[config.mk]
export PLATFORM = asap7
export DESIGN_NAME = pipeline_ctrl_flat
export DESIGN_NICKNAME = d
export VERILOG_FILES = /design/src/rtl/pipeline_ctrl_if.sv /design/src/rtl/pipeline_ctrl.sv /design/src/flat_wrapper.sv
export SDC_FILE = /design/constraint.sdc
export NUM_CORES = 1
export LEC_CHECK = 0
export BUFFER_PORTS_ARGS = -buffer_cell BUFx2_ASAP7_75t_R
export CAP_MARGIN = 30
export CORE_MARGIN = 1
export CORE_UTILIZATION = 47
export CORNER = BC
export DETAILED_ROUTE_END_ITERATION = 12
export HOLD_SLACK_MARGIN = 3.0
export PLACE_DENSITY = 0.69
export SETUP_SLACK_MARGIN = 10.0
export SLEW_MARGIN = 20
export SYNTH_ARGS = -nofsm -noshare
export SYNTH_HDL_FRONTEND = slang
export SYNTH_SLANG_ARGS = --single-unit
export TNS_END_PERCENT = 10
[constraint.sdc]
# times in ps, capacitances in fF
create_clock -name clk_i -period 755 [get_ports clk_i]
set_clock_uncertainty 20 [all_clocks]
set_input_delay 37.75 -clock clk_i [delete_from_list [all_inputs] [get_ports clk_i]]
set_output_delay 37.75 -clock clk_i [all_outputs]
set_load 1 [all_outputs]
[src/rtl/pipeline_ctrl_if.sv]
// Pipeline-side signal bundle for the hazard/sequencing controller.
// The pipeline is the master: it drives stage observations and consumes the controls.
interface pipeline_ctrl_if #(
   parameter int unsigned CNT_W = 32
);
   logic [4:0]       id_rs_i;
   logic [4:0]       id_rt_i;
   logic             id_use_rs_i;
   logic             id_use_rt_i;
   logic             ex_memtoreg_i;
   logic [4:0]       ex_rd_i;
   logic             mem_branch_i;
   logic             mem_zero_i;
   logic             mem_jump_i;
   logic             mem_memtoreg_i;
   logic             mem_memwrite_i;
   logic             dmem_ready_i;

   logic             pc_write_o;
   logic             pc_sel_o;
   logic             ifid_write_o;
   logic             idex_write_o;
   logic             exmem_write_o;
   logic             ifid_flush_o;
   logic             idex_flush_o;
   logic             exmem_flush_o;
   logic             memwb_flush_o;
   logic             dmem_req_o;
   logic [1:0]       state_o;
   logic [CNT_W-1:0] stall_cnt_o;
   logic             timeout_o;

   modport master (
      output id_rs_i, id_rt_i, id_use_rs_i, id_use_rt_i, ex_memtoreg_i, ex_rd_i,
             mem_branch_i, mem_zero_i, mem_jump_i, mem_memtoreg_i, mem_memwrite_i,
             dmem_ready_i,
      input  pc_write_o, pc_sel_o, ifid_write_o, idex_write_o, exmem_write_o,
             ifid_flush_o, idex_flush_o, exmem_flush_o, memwb_flush_o, dmem_req_o,
             state_o, stall_cnt_o, timeout_o
   );

   modport slave (
      input  id_rs_i, id_rt_i, id_use_rs_i, id_use_rt_i, ex_memtoreg_i, ex_rd_i,
             mem_branch_i, mem_zero_i, mem_jump_i, mem_memtoreg_i, mem_memwrite_i,
             dmem_ready_i,
      output pc_write_o, pc_sel_o, ifid_write_o, idex_write_o, exmem_write_o,
             ifid_flush_o, idex_flush_o, exmem_flush_o, memwb_flush_o, dmem_req_o,
             state_o, stall_cnt_o, timeout_o
   );
endinterface

[src/rtl/pipeline_ctrl.sv]
// Hazard and sequencing controller for the 5-stage pipeline: load-use stalls,
// EX/MEM redirects, data-memory waits with timeout, and a saturating stall counter.
module pipeline_ctrl #(
   parameter int unsigned MEM_TIMEOUT = 16,
   parameter int unsigned CNT_W       = 32
) (
   input  logic           clk_i,
   input  logic           rst_i,
   pipeline_ctrl_if.slave bus
);
   localparam int unsigned         WCNT_W    = 8;
   localparam logic [WCNT_W-1:0]   WCNT_LAST = WCNT_W'(MEM_TIMEOUT - 1);

   typedef enum logic [1:0] {
      RUN      = 2'd0,
      MEM_WAIT = 2'd1,
      HALT     = 2'd2
   } state_t;

   state_t             state, state_nxt;
   logic [WCNT_W-1:0]  wait_cnt, wait_cnt_nxt;
   logic [CNT_W-1:0]   stall_cnt;
   logic               timeout, set_timeout;

   logic acc, take, lu, mem_wait;
   logic freeze, resolve;
   logic pc_write, pc_sel, ifid_write, idex_write, exmem_write;
   logic ifid_flush, idex_flush, exmem_flush, memwb_flush, dmem_req;

   assign acc      = bus.mem_memtoreg_i | bus.mem_memwrite_i;
   assign take     = (bus.mem_branch_i & bus.mem_zero_i) | bus.mem_jump_i;
   assign lu       = bus.ex_memtoreg_i & (bus.ex_rd_i != 5'd0) &
                     ((bus.id_use_rs_i & (bus.id_rs_i == bus.ex_rd_i)) |
                      (bus.id_use_rt_i & (bus.id_rt_i == bus.ex_rd_i)));
   assign mem_wait = acc & ~bus.dmem_ready_i;

   // State, wait counter, sticky timeout and saturating stall counter.
   always_ff @(posedge clk_i) begin
      if (!rst_i) begin
         state     <= RUN;
         wait_cnt  <= '0;
         stall_cnt <= '0;
         timeout   <= 1'b0;
      end else begin
         state    <= state_nxt;
         wait_cnt <= wait_cnt_nxt;
         timeout  <= timeout | set_timeout;
         if ((state != HALT) && !pc_write && (stall_cnt != {CNT_W{1'b1}}))
            stall_cnt <= stall_cnt + CNT_W'(1);
      end
   end

   // Next state and stage controls; wait beats redirect beats load-use.
   always_comb begin
      state_nxt    = state;
      wait_cnt_nxt = wait_cnt;
      set_timeout  = 1'b0;
      freeze       = 1'b0;
      resolve      = 1'b0;
      pc_write     = 1'b1;
      pc_sel       = 1'b0;
      ifid_write   = 1'b1;
      idex_write   = 1'b1;
      exmem_write  = 1'b1;
      ifid_flush   = 1'b0;
      idex_flush   = 1'b0;
      exmem_flush  = 1'b0;
      memwb_flush  = 1'b0;
      dmem_req     = acc;

      case (state)
         RUN: begin
            if (mem_wait) begin
               freeze       = 1'b1;
               state_nxt    = MEM_WAIT;
               wait_cnt_nxt = WCNT_W'(1);
            end else begin
               resolve = 1'b1;
            end
         end
         MEM_WAIT: begin
            if (bus.dmem_ready_i) begin
               resolve      = 1'b1;
               state_nxt    = RUN;
               wait_cnt_nxt = '0;
            end else if (wait_cnt == WCNT_LAST) begin
               freeze      = 1'b1;
               state_nxt   = HALT;
               set_timeout = 1'b1;
            end else begin
               freeze       = 1'b1;
               wait_cnt_nxt = wait_cnt + WCNT_W'(1);
            end
         end
         HALT: begin
            freeze   = 1'b1;
            dmem_req = 1'b0;
         end
         default: state_nxt = RUN;
      endcase

      if (freeze) begin
         pc_write    = 1'b0;
         ifid_write  = 1'b0;
         idex_write  = 1'b0;
         exmem_write = 1'b0;
         memwb_flush = 1'b1;
      end

      // A redirect flushes IF/ID, which also squashes any load-use consumer.
      if (resolve) begin
         if (take) begin
            pc_sel      = 1'b1;
            ifid_flush  = 1'b1;
            idex_flush  = 1'b1;
            exmem_flush = 1'b1;
         end else if (lu) begin
            pc_write   = 1'b0;
            ifid_write = 1'b0;
            idex_flush = 1'b1;
         end
      end

      if (!rst_i) begin
         pc_write    = 1'b0;
         pc_sel      = 1'b0;
         ifid_write  = 1'b0;
         idex_write  = 1'b0;
         exmem_write = 1'b0;
         ifid_flush  = 1'b1;
         idex_flush  = 1'b1;
         exmem_flush = 1'b1;
         memwb_flush = 1'b1;
         dmem_req    = 1'b0;
      end
   end

   assign bus.pc_write_o    = pc_write;
   assign bus.pc_sel_o      = pc_sel;
   assign bus.ifid_write_o  = ifid_write;
   assign bus.idex_write_o  = idex_write;
   assign bus.exmem_write_o = exmem_write;
   assign bus.ifid_flush_o  = ifid_flush;
   assign bus.idex_flush_o  = idex_flush;
   assign bus.exmem_flush_o = exmem_flush;
   assign bus.memwb_flush_o = memwb_flush;
   assign bus.dmem_req_o    = dmem_req;
   assign bus.state_o       = state;
   assign bus.stall_cnt_o   = stall_cnt;
   assign bus.timeout_o     = timeout;
endmodule

[src/flat_wrapper.sv]
// flat-port wrapper written by rule: the top's interface ports become plain ports
module pipeline_ctrl_flat 
#(
   parameter int unsigned MEM_TIMEOUT = 16,
   parameter int unsigned CNT_W       = 32
)
  (clk_i, rst_i, bus_id_rs_i, bus_id_rt_i, bus_id_use_rs_i, bus_id_use_rt_i, bus_ex_memtoreg_i, bus_ex_rd_i, bus_mem_branch_i, bus_mem_zero_i, bus_mem_jump_i, bus_mem_memtoreg_i, bus_mem_memwrite_i, bus_dmem_ready_i, bus_pc_write_o, bus_pc_sel_o, bus_ifid_write_o, bus_idex_write_o, bus_exmem_write_o, bus_ifid_flush_o, bus_idex_flush_o, bus_exmem_flush_o, bus_memwb_flush_o, bus_dmem_req_o, bus_state_o, bus_stall_cnt_o, bus_timeout_o);
  pipeline_ctrl_if #(.CNT_W(CNT_W)) bus_i ();
  input  logic clk_i;
  input  logic rst_i;
  input wire logic [$bits(bus_i.id_rs_i)-1:0] bus_id_rs_i;
  input wire logic [$bits(bus_i.id_rt_i)-1:0] bus_id_rt_i;
  input wire logic [$bits(bus_i.id_use_rs_i)-1:0] bus_id_use_rs_i;
  input wire logic [$bits(bus_i.id_use_rt_i)-1:0] bus_id_use_rt_i;
  input wire logic [$bits(bus_i.ex_memtoreg_i)-1:0] bus_ex_memtoreg_i;
  input wire logic [$bits(bus_i.ex_rd_i)-1:0] bus_ex_rd_i;
  input wire logic [$bits(bus_i.mem_branch_i)-1:0] bus_mem_branch_i;
  input wire logic [$bits(bus_i.mem_zero_i)-1:0] bus_mem_zero_i;
  input wire logic [$bits(bus_i.mem_jump_i)-1:0] bus_mem_jump_i;
  input wire logic [$bits(bus_i.mem_memtoreg_i)-1:0] bus_mem_memtoreg_i;
  input wire logic [$bits(bus_i.mem_memwrite_i)-1:0] bus_mem_memwrite_i;
  input wire logic [$bits(bus_i.dmem_ready_i)-1:0] bus_dmem_ready_i;
  output wire logic [$bits(bus_i.pc_write_o)-1:0] bus_pc_write_o;
  output wire logic [$bits(bus_i.pc_sel_o)-1:0] bus_pc_sel_o;
  output wire logic [$bits(bus_i.ifid_write_o)-1:0] bus_ifid_write_o;
  output wire logic [$bits(bus_i.idex_write_o)-1:0] bus_idex_write_o;
  output wire logic [$bits(bus_i.exmem_write_o)-1:0] bus_exmem_write_o;
  output wire logic [$bits(bus_i.ifid_flush_o)-1:0] bus_ifid_flush_o;
  output wire logic [$bits(bus_i.idex_flush_o)-1:0] bus_idex_flush_o;
  output wire logic [$bits(bus_i.exmem_flush_o)-1:0] bus_exmem_flush_o;
  output wire logic [$bits(bus_i.memwb_flush_o)-1:0] bus_memwb_flush_o;
  output wire logic [$bits(bus_i.dmem_req_o)-1:0] bus_dmem_req_o;
  output wire logic [$bits(bus_i.state_o)-1:0] bus_state_o;
  output wire logic [$bits(bus_i.stall_cnt_o)-1:0] bus_stall_cnt_o;
  output wire logic [$bits(bus_i.timeout_o)-1:0] bus_timeout_o;
  assign bus_i.id_rs_i = bus_id_rs_i;
  assign bus_i.id_rt_i = bus_id_rt_i;
  assign bus_i.id_use_rs_i = bus_id_use_rs_i;
  assign bus_i.id_use_rt_i = bus_id_use_rt_i;
  assign bus_i.ex_memtoreg_i = bus_ex_memtoreg_i;
  assign bus_i.ex_rd_i = bus_ex_rd_i;
  assign bus_i.mem_branch_i = bus_mem_branch_i;
  assign bus_i.mem_zero_i = bus_mem_zero_i;
  assign bus_i.mem_jump_i = bus_mem_jump_i;
  assign bus_i.mem_memtoreg_i = bus_mem_memtoreg_i;
  assign bus_i.mem_memwrite_i = bus_mem_memwrite_i;
  assign bus_i.dmem_ready_i = bus_dmem_ready_i;
  assign bus_pc_write_o = bus_i.pc_write_o;
  assign bus_pc_sel_o = bus_i.pc_sel_o;
  assign bus_ifid_write_o = bus_i.ifid_write_o;
  assign bus_idex_write_o = bus_i.idex_write_o;
  assign bus_exmem_write_o = bus_i.exmem_write_o;
  assign bus_ifid_flush_o = bus_i.ifid_flush_o;
  assign bus_idex_flush_o = bus_i.idex_flush_o;
  assign bus_exmem_flush_o = bus_i.exmem_flush_o;
  assign bus_memwb_flush_o = bus_i.memwb_flush_o;
  assign bus_dmem_req_o = bus_i.dmem_req_o;
  assign bus_state_o = bus_i.state_o;
  assign bus_stall_cnt_o = bus_i.stall_cnt_o;
  assign bus_timeout_o = bus_i.timeout_o;
  pipeline_ctrl #(.MEM_TIMEOUT(MEM_TIMEOUT), .CNT_W(CNT_W)) u_core (.clk_i(clk_i), .rst_i(rst_i), .bus(bus_i));
endmodule
# Word level (Yosys, flattened, before mapping)
# Cells that the tools add are included.
[classes]
n_addsub = 2
eq_ne = 10
n_mux = 35
bitwise_logic = 12
reduce_logical = 8
[op_table]
columns = ["cell", "n"]
rows = [
  ["adder 32 x 1 -> 32 bit (second input constant)", 1],
  ["!= test 32 bit (second input constant)", 1],
  ["two-way mux 1 bit", 25],
  ["two-way mux 8 bit", 3],
  ["one-hot mux 8 bit (2 select lines)", 1],
  ["== test 5 bit", 2],
  ["adder 8 x 1 -> 8 bit (second input constant)", 1],
  ["== test 8 x 4 -> 1 bit (second input constant)", 1],
  ["AND 1 bit", 6],
  ["two-way mux 2 bit", 3],
  ["one-hot mux 2 bit (3 select lines)", 1],
  ["AND reduction 3 bit", 2],
  ["nonzero test 5 bit", 1],
  ["bitwise OR 1 bit", 4],
  ["!= test 3 x 2 -> 1 bit (second input constant)", 1],
  ["!= test 3 bit (second input constant)", 1],
  ["one-hot mux 1 bit (3 select lines)", 1],
  ["== test 2 x 1 -> 1 bit (second input constant)", 1],
  ["== test 2 bit (second input constant)", 1],
  ["logical AND 1 bit", 2],
  ["logical NOT 2 bit", 1],
  ["!= test 2 x 1 -> 1 bit (second input constant)", 1],
  ["!= test 2 bit (second input constant)", 1],
  ["inverter 1 bit", 2],
  ["other kinds (3)", 3],
]
[word_totals]
regBits = 43
input_bits = 26
output_inout_bits = 45
wordCells = 71

# Depth between registers and ports, before layout
[depth]
ltp_word = 12
depth_mapped = 8
mapped_depth_nobuf = 7

# Least setup slack after synthesis
# Ideal clock, no wire load.
[synth_path]
kind = "register to register"
start = "register u_core.stall_cnt[2] (netlist: u_core.bus.stall_cnt_o[2])"
end = "register u_core.stall_cnt[27] (netlist: u_core.bus.stall_cnt_o[27])"
setup_ps = 15.1
arrival_time_ps = 233.6
required_time_ps = 719.9
setup_slack_ps = 486.4
path_stages_with_launch = 8
n_path_buf = 1
synth_period_minus_slack_ps = 268.6
path_cell_list = "DFFHQNx1 -> OR5x1 -> OR5x2 -> NOR3x1 -> BUFx3 -> AND4x1 -> AND3x1 -> OA21x2"
[synth_between]
elab_chain_len = 2
elab_cells_between_ends = 3
classes_between = "add/sub: 1; eq/ne: 1; reduce/logical: 1"
[synth_lines]
columns = ["item", "line", "text"]
rows = [
  ["start: declaration", "pipeline_ctrl.sv:22", "logic [CNT_W-1:0] stall_cnt;"],
  ["start signal: assignment", "pipeline_ctrl.sv:49", "stall_cnt <= stall_cnt + CNT_W'(1);"],
  ["branches (longest 2 deep; another with adder 32 x 1 -> 32 bit)", "-", ""],
]
# Parallel ways; which one is timed is not known.
# A chain may end at the register's enable or synchronous reset.

# Worst setup path in the final report
[layout_path]
start = "input port rst_i"
end = "output port bus_ifid_write_o"
[layout_between]
elab_chain_len = 1
[layout_lines]
columns = ["item", "line", "text"]
rows = [
  ["start: declaration", "flat_wrapper.sv:10", "input logic rst_i;"],
  ["two-way mux 1 bit", "pipeline_ctrl.sv:124", "if (!rst_i) begin"],
  ["end: declaration", "flat_wrapper.sv:25", "output wire logic [$bits(bus_i.ifid_write_o)-1:0] bus_ifid_write_o;"],
]
# Every way passes these cells.

==> summary.txt <==
Finish
  • Final layout net count: 407
  • Post-layout instance count excluding filler cells: 449
  • Number of antenna repair diodes: 0
  • Post-route cell area: 46.90 sq um
  • Fraction of layout instances using a drive strength above 1: 37.53%
  • Commonest cells after routing, fill and taps aside: 75 x BUFx2_ASAP7_75t_R, 47 x INVx1_ASAP7_75t_R, 43 x DFFHQNx1_ASAP7_75t_R
  • Synth-to-Final Area Change: 14.85%
  • Most common library cell in the layout ignoring fill and taps: BUFx2_ASAP7_75t_R

Die
  • Count of boundary I/O pins: 71
  • Die Span X: 11.32 um
  • Die Outline Area: 128.2 sq um
  • Core ar.: 85.26 sq um
  • Y dimension of the die: 11.32 um
  • Number of core rows: 34
  • Initial Util: 47.90%

Worst setup path
  • Critical path class: primary input to primary output
  • Maximum fanout encountered on the critical timing path: 37
  • Data arrival, critical path: 344 ps
  • Type of element launching the critical path: primary input
  • Worst setup path startpoint: rst_i
  • Launching point of the worst reg2reg path: u_core.bus.state_o[0]$_SDFFE_PN0P_
  • Required time of the critical path: 697 ps
  • Critical path capture point type: primary output

Worst hold path
  • Type of the tightest min-delay check: primary input to flip-flop
  • Launch instance of the worst min-delay path: bus_dmem_ready_i

CTS
  • CTS tree: built
  • Worst-path clk slew: 29 ps
  • Sinks on the clock net: 43
  • Cell at the root of the clock tree: BUFx2_ASAP7_75t_R
  • Clock Path Buffers: 2
  • Level count of the clock H-tree: 2
  • CTS hold repair buffers: 0
  • Insertion delay of the later-clocked pin in the worst-skew pair: 41 ps
  • Cells resized by post-CTS repair: 0
  • Setup repair bufs after CTS: 0
  • Num CTS Buffers: 5

Routing
  • Total number of vias: 3182
  • Via/cell ratio: 7.087
  • Pre-Repair DR Iteration Count: 4
  • Routed wire length: 863 um
  • Routed len/inst: 1.922 um
  • Remaining number of nets flagged by the antenna check after routing: 0
  • DRC Markers: 0
  • First DRT Iteration DRCs: 46

Pwr
  • Highest ir drop seen on vdd: 1.034 mV
  • Static leakage: 28.11 nW
  • Power Dens Cells: 3439 mW/mm^2

STA
  • Worst relative slew slack: 54.92%
  • Fraction of the cycle the final worst path needs: 53.26%
  • Maximum clock frequency: 2487 MHz
  • RSZ-0062 raised after global routing: false
  • Final number of max-transition violations: 0
  • Minimum period implied by the final worst setup slack: 402.1 ps
  • Min setup slack post-route: 352.9 ps
  • Total negative slack: 0 ps
  • Worst-margin pin slew: 144.3 ps
  • Number of failing hold endpoints at the final stage: 0
  • Final number of setup-violating endpoints: 0
  • WHS: 6.755 ps

Global route
  • Maximum number of pins on one net before global-route repair: 38
  • Global route total overflow: 0
  • Vias in the first global route: 3065
  • First-pass GRT wire length: 1401 um
  • All-layer global routing usage: 8.427%

Synthesis
  • Number of storage elements in the synthesis netlist: 43
  • Post-synthesis area per instance: 0.1253 sq um
  • Ys async rst share: 0%
  • Synthesis Warnings: 1
  • Synth Instances: 326
  • Total standard cell area after synthesis: 40.84 sq um
  • Prevailing post-synth register cell: DFFHQNx1_ASAP7_75t_R
  • Library cells used by synthesis: 35
  • Sequential-to-total area share from yosys stat: 30.70%
  • Post-Synthesis Net Count: 352

Placed design
  • Placer's final routability congestion estimate: 0.5474
  • Final HPWL from detailed placement: 626.6 um
  • Port bufs: 70
  • Placed Instances: 442
  • Placement-stage worst setup slack: 354.2 ps
  • Placement-stage cell area: 46.19 sq um

Run status
  • Status: finished clean

Flow run
  • Max-Cap Viols: 0
## synthesized netlist by cell type, types with 6 or more instances
library cell / count / area [sq um]
AO21x1_ASAP7_75t_R: 19 / 1.662
INVx1_ASAP7_75t_R: 47 / 2.056
AND4x1_ASAP7_75t_R: 6 / 0.6124
AND2x2_ASAP7_75t_R: 7 / 0.6124
AND3x1_ASAP7_75t_R: 21 / 1.837
NOR2x1_ASAP7_75t_R: 6 / 0.5249
OAI21x1_ASAP7_75t_R: 7 / 0.8165
OR4x1_ASAP7_75t_R: 19 / 1.939
BUFx2_ASAP7_75t_R: 18 / 1.312
AO31x2_ASAP7_75t_R: 9 / 2.100
NAND2x1_ASAP7_75t_R: 10 / 0.8748
OR5x1_ASAP7_75t_R: 9 / 1.050
XNOR2x2_ASAP7_75t_R: 11 / 1.764
OR2x2_ASAP7_75t_R: 6 / 0.5249
OA21x2_ASAP7_75t_R: 10 / 1.021
OA211x2_ASAP7_75t_R: 14 / 1.633
DFFHQNx1_ASAP7_75t_R: 43 / 12.54
AOI21x1_ASAP7_75t_R: 20 / 2.333
OR3x1_ASAP7_75t_R: 15 / 1.312
AOI211x1_ASAP7_75t_R: 7 / 1.225
## per-stage QoR
step	power, mW	utilization [%]
floorplan	0.1088	-
global placement	0.1146	54.17
detailed placement	0.1148	54.17
CTS	0.1614	55.01
global route	0.1646	55.01
finish	0.1613	55.01
## routing by layer
layer  wire [um]  share of wire [%]  vias up  global-route usage [%]
M3           403                 47      203                   16.53
M4           113                 13       29                   4.626
M7             0                  0        -                       0
M1             -                  -     1273                       -
M6             0                  0        0                       0
M5            25                2.9        0                   2.065
M2           322                 37     1677                   17.99
## worst paths after layout
check,to,slack (ps),cells past startpoint
max,bus_ifid_write_o,353,5
min,u_core.bus.state_o[0]$_SDFFE_PN0P_,7,3
max reg2reg,u_core.bus.stall_cnt_o[22]$_SDFFE_PN0P_,406,6
min reg2reg,u_core.bus.stall_cnt_o[31]$_SDFFE_PN0P_,22,1
## logic make-up (layout without fill, tap and decap cells)
kind of cell              count (synthesis)  after routing  share of synthesized area, %
AOI/OAI and AO/OA                        90             90                         27.99
xor gates and xnor gates                 13             13                         5.105
buffers and inverters                    70            125                         9.425
DFF                                      43             43                         30.70
and+or+nand+nor                         110            110                         26.78
## area by class of cell
| type | count | area [sq um] |
|---|---|---|
| Multi-Input combinational cell | 213 | 24.45 |
| Fill cell | 481 | 38.36 |
| Inverter | 48 | 2.114 |
| Timing Repair Buffer | 70 | 5.103 |
| Clock buffer | 7 | 0.7144 |
| Sequential cell | 43 | 12.54 |
| Tap cell | 68 | 1.983 |
## state kept, by name, summed over array words and instances, names as in the netlist
name / flops
u_core.bus.timeout_o: 1
u_core.bus.stall_cnt_o: 32
u_core.wait_cnt: 8
u_core.bus.state_o: 2
## worst max-delay path, cell delays in order
cell and delay [ps]:
BUFx2_ASAP7_75t_R 31, INVx1_ASAP7_75t_R 76, AO211x2_ASAP7_75t_R 92, INVx2_ASAP7_75t_R 53, BUFx2_ASAP7_75t_R 31
## power breakdown
| part | internal [mW] | leakage, nW | switching, mW |
|---|---|---|---|
| combinational | 0.0118 | 20.5 | 0.0119 |
| clock | 0.0212 | 0.533 | 0.0288 |
| sequential | 0.0864 | 7.07 | 0.00129 |
| total | 0.119 | 28.1 | 0.0419 |
Note: power is estimated with default switching activity, not from simulation.
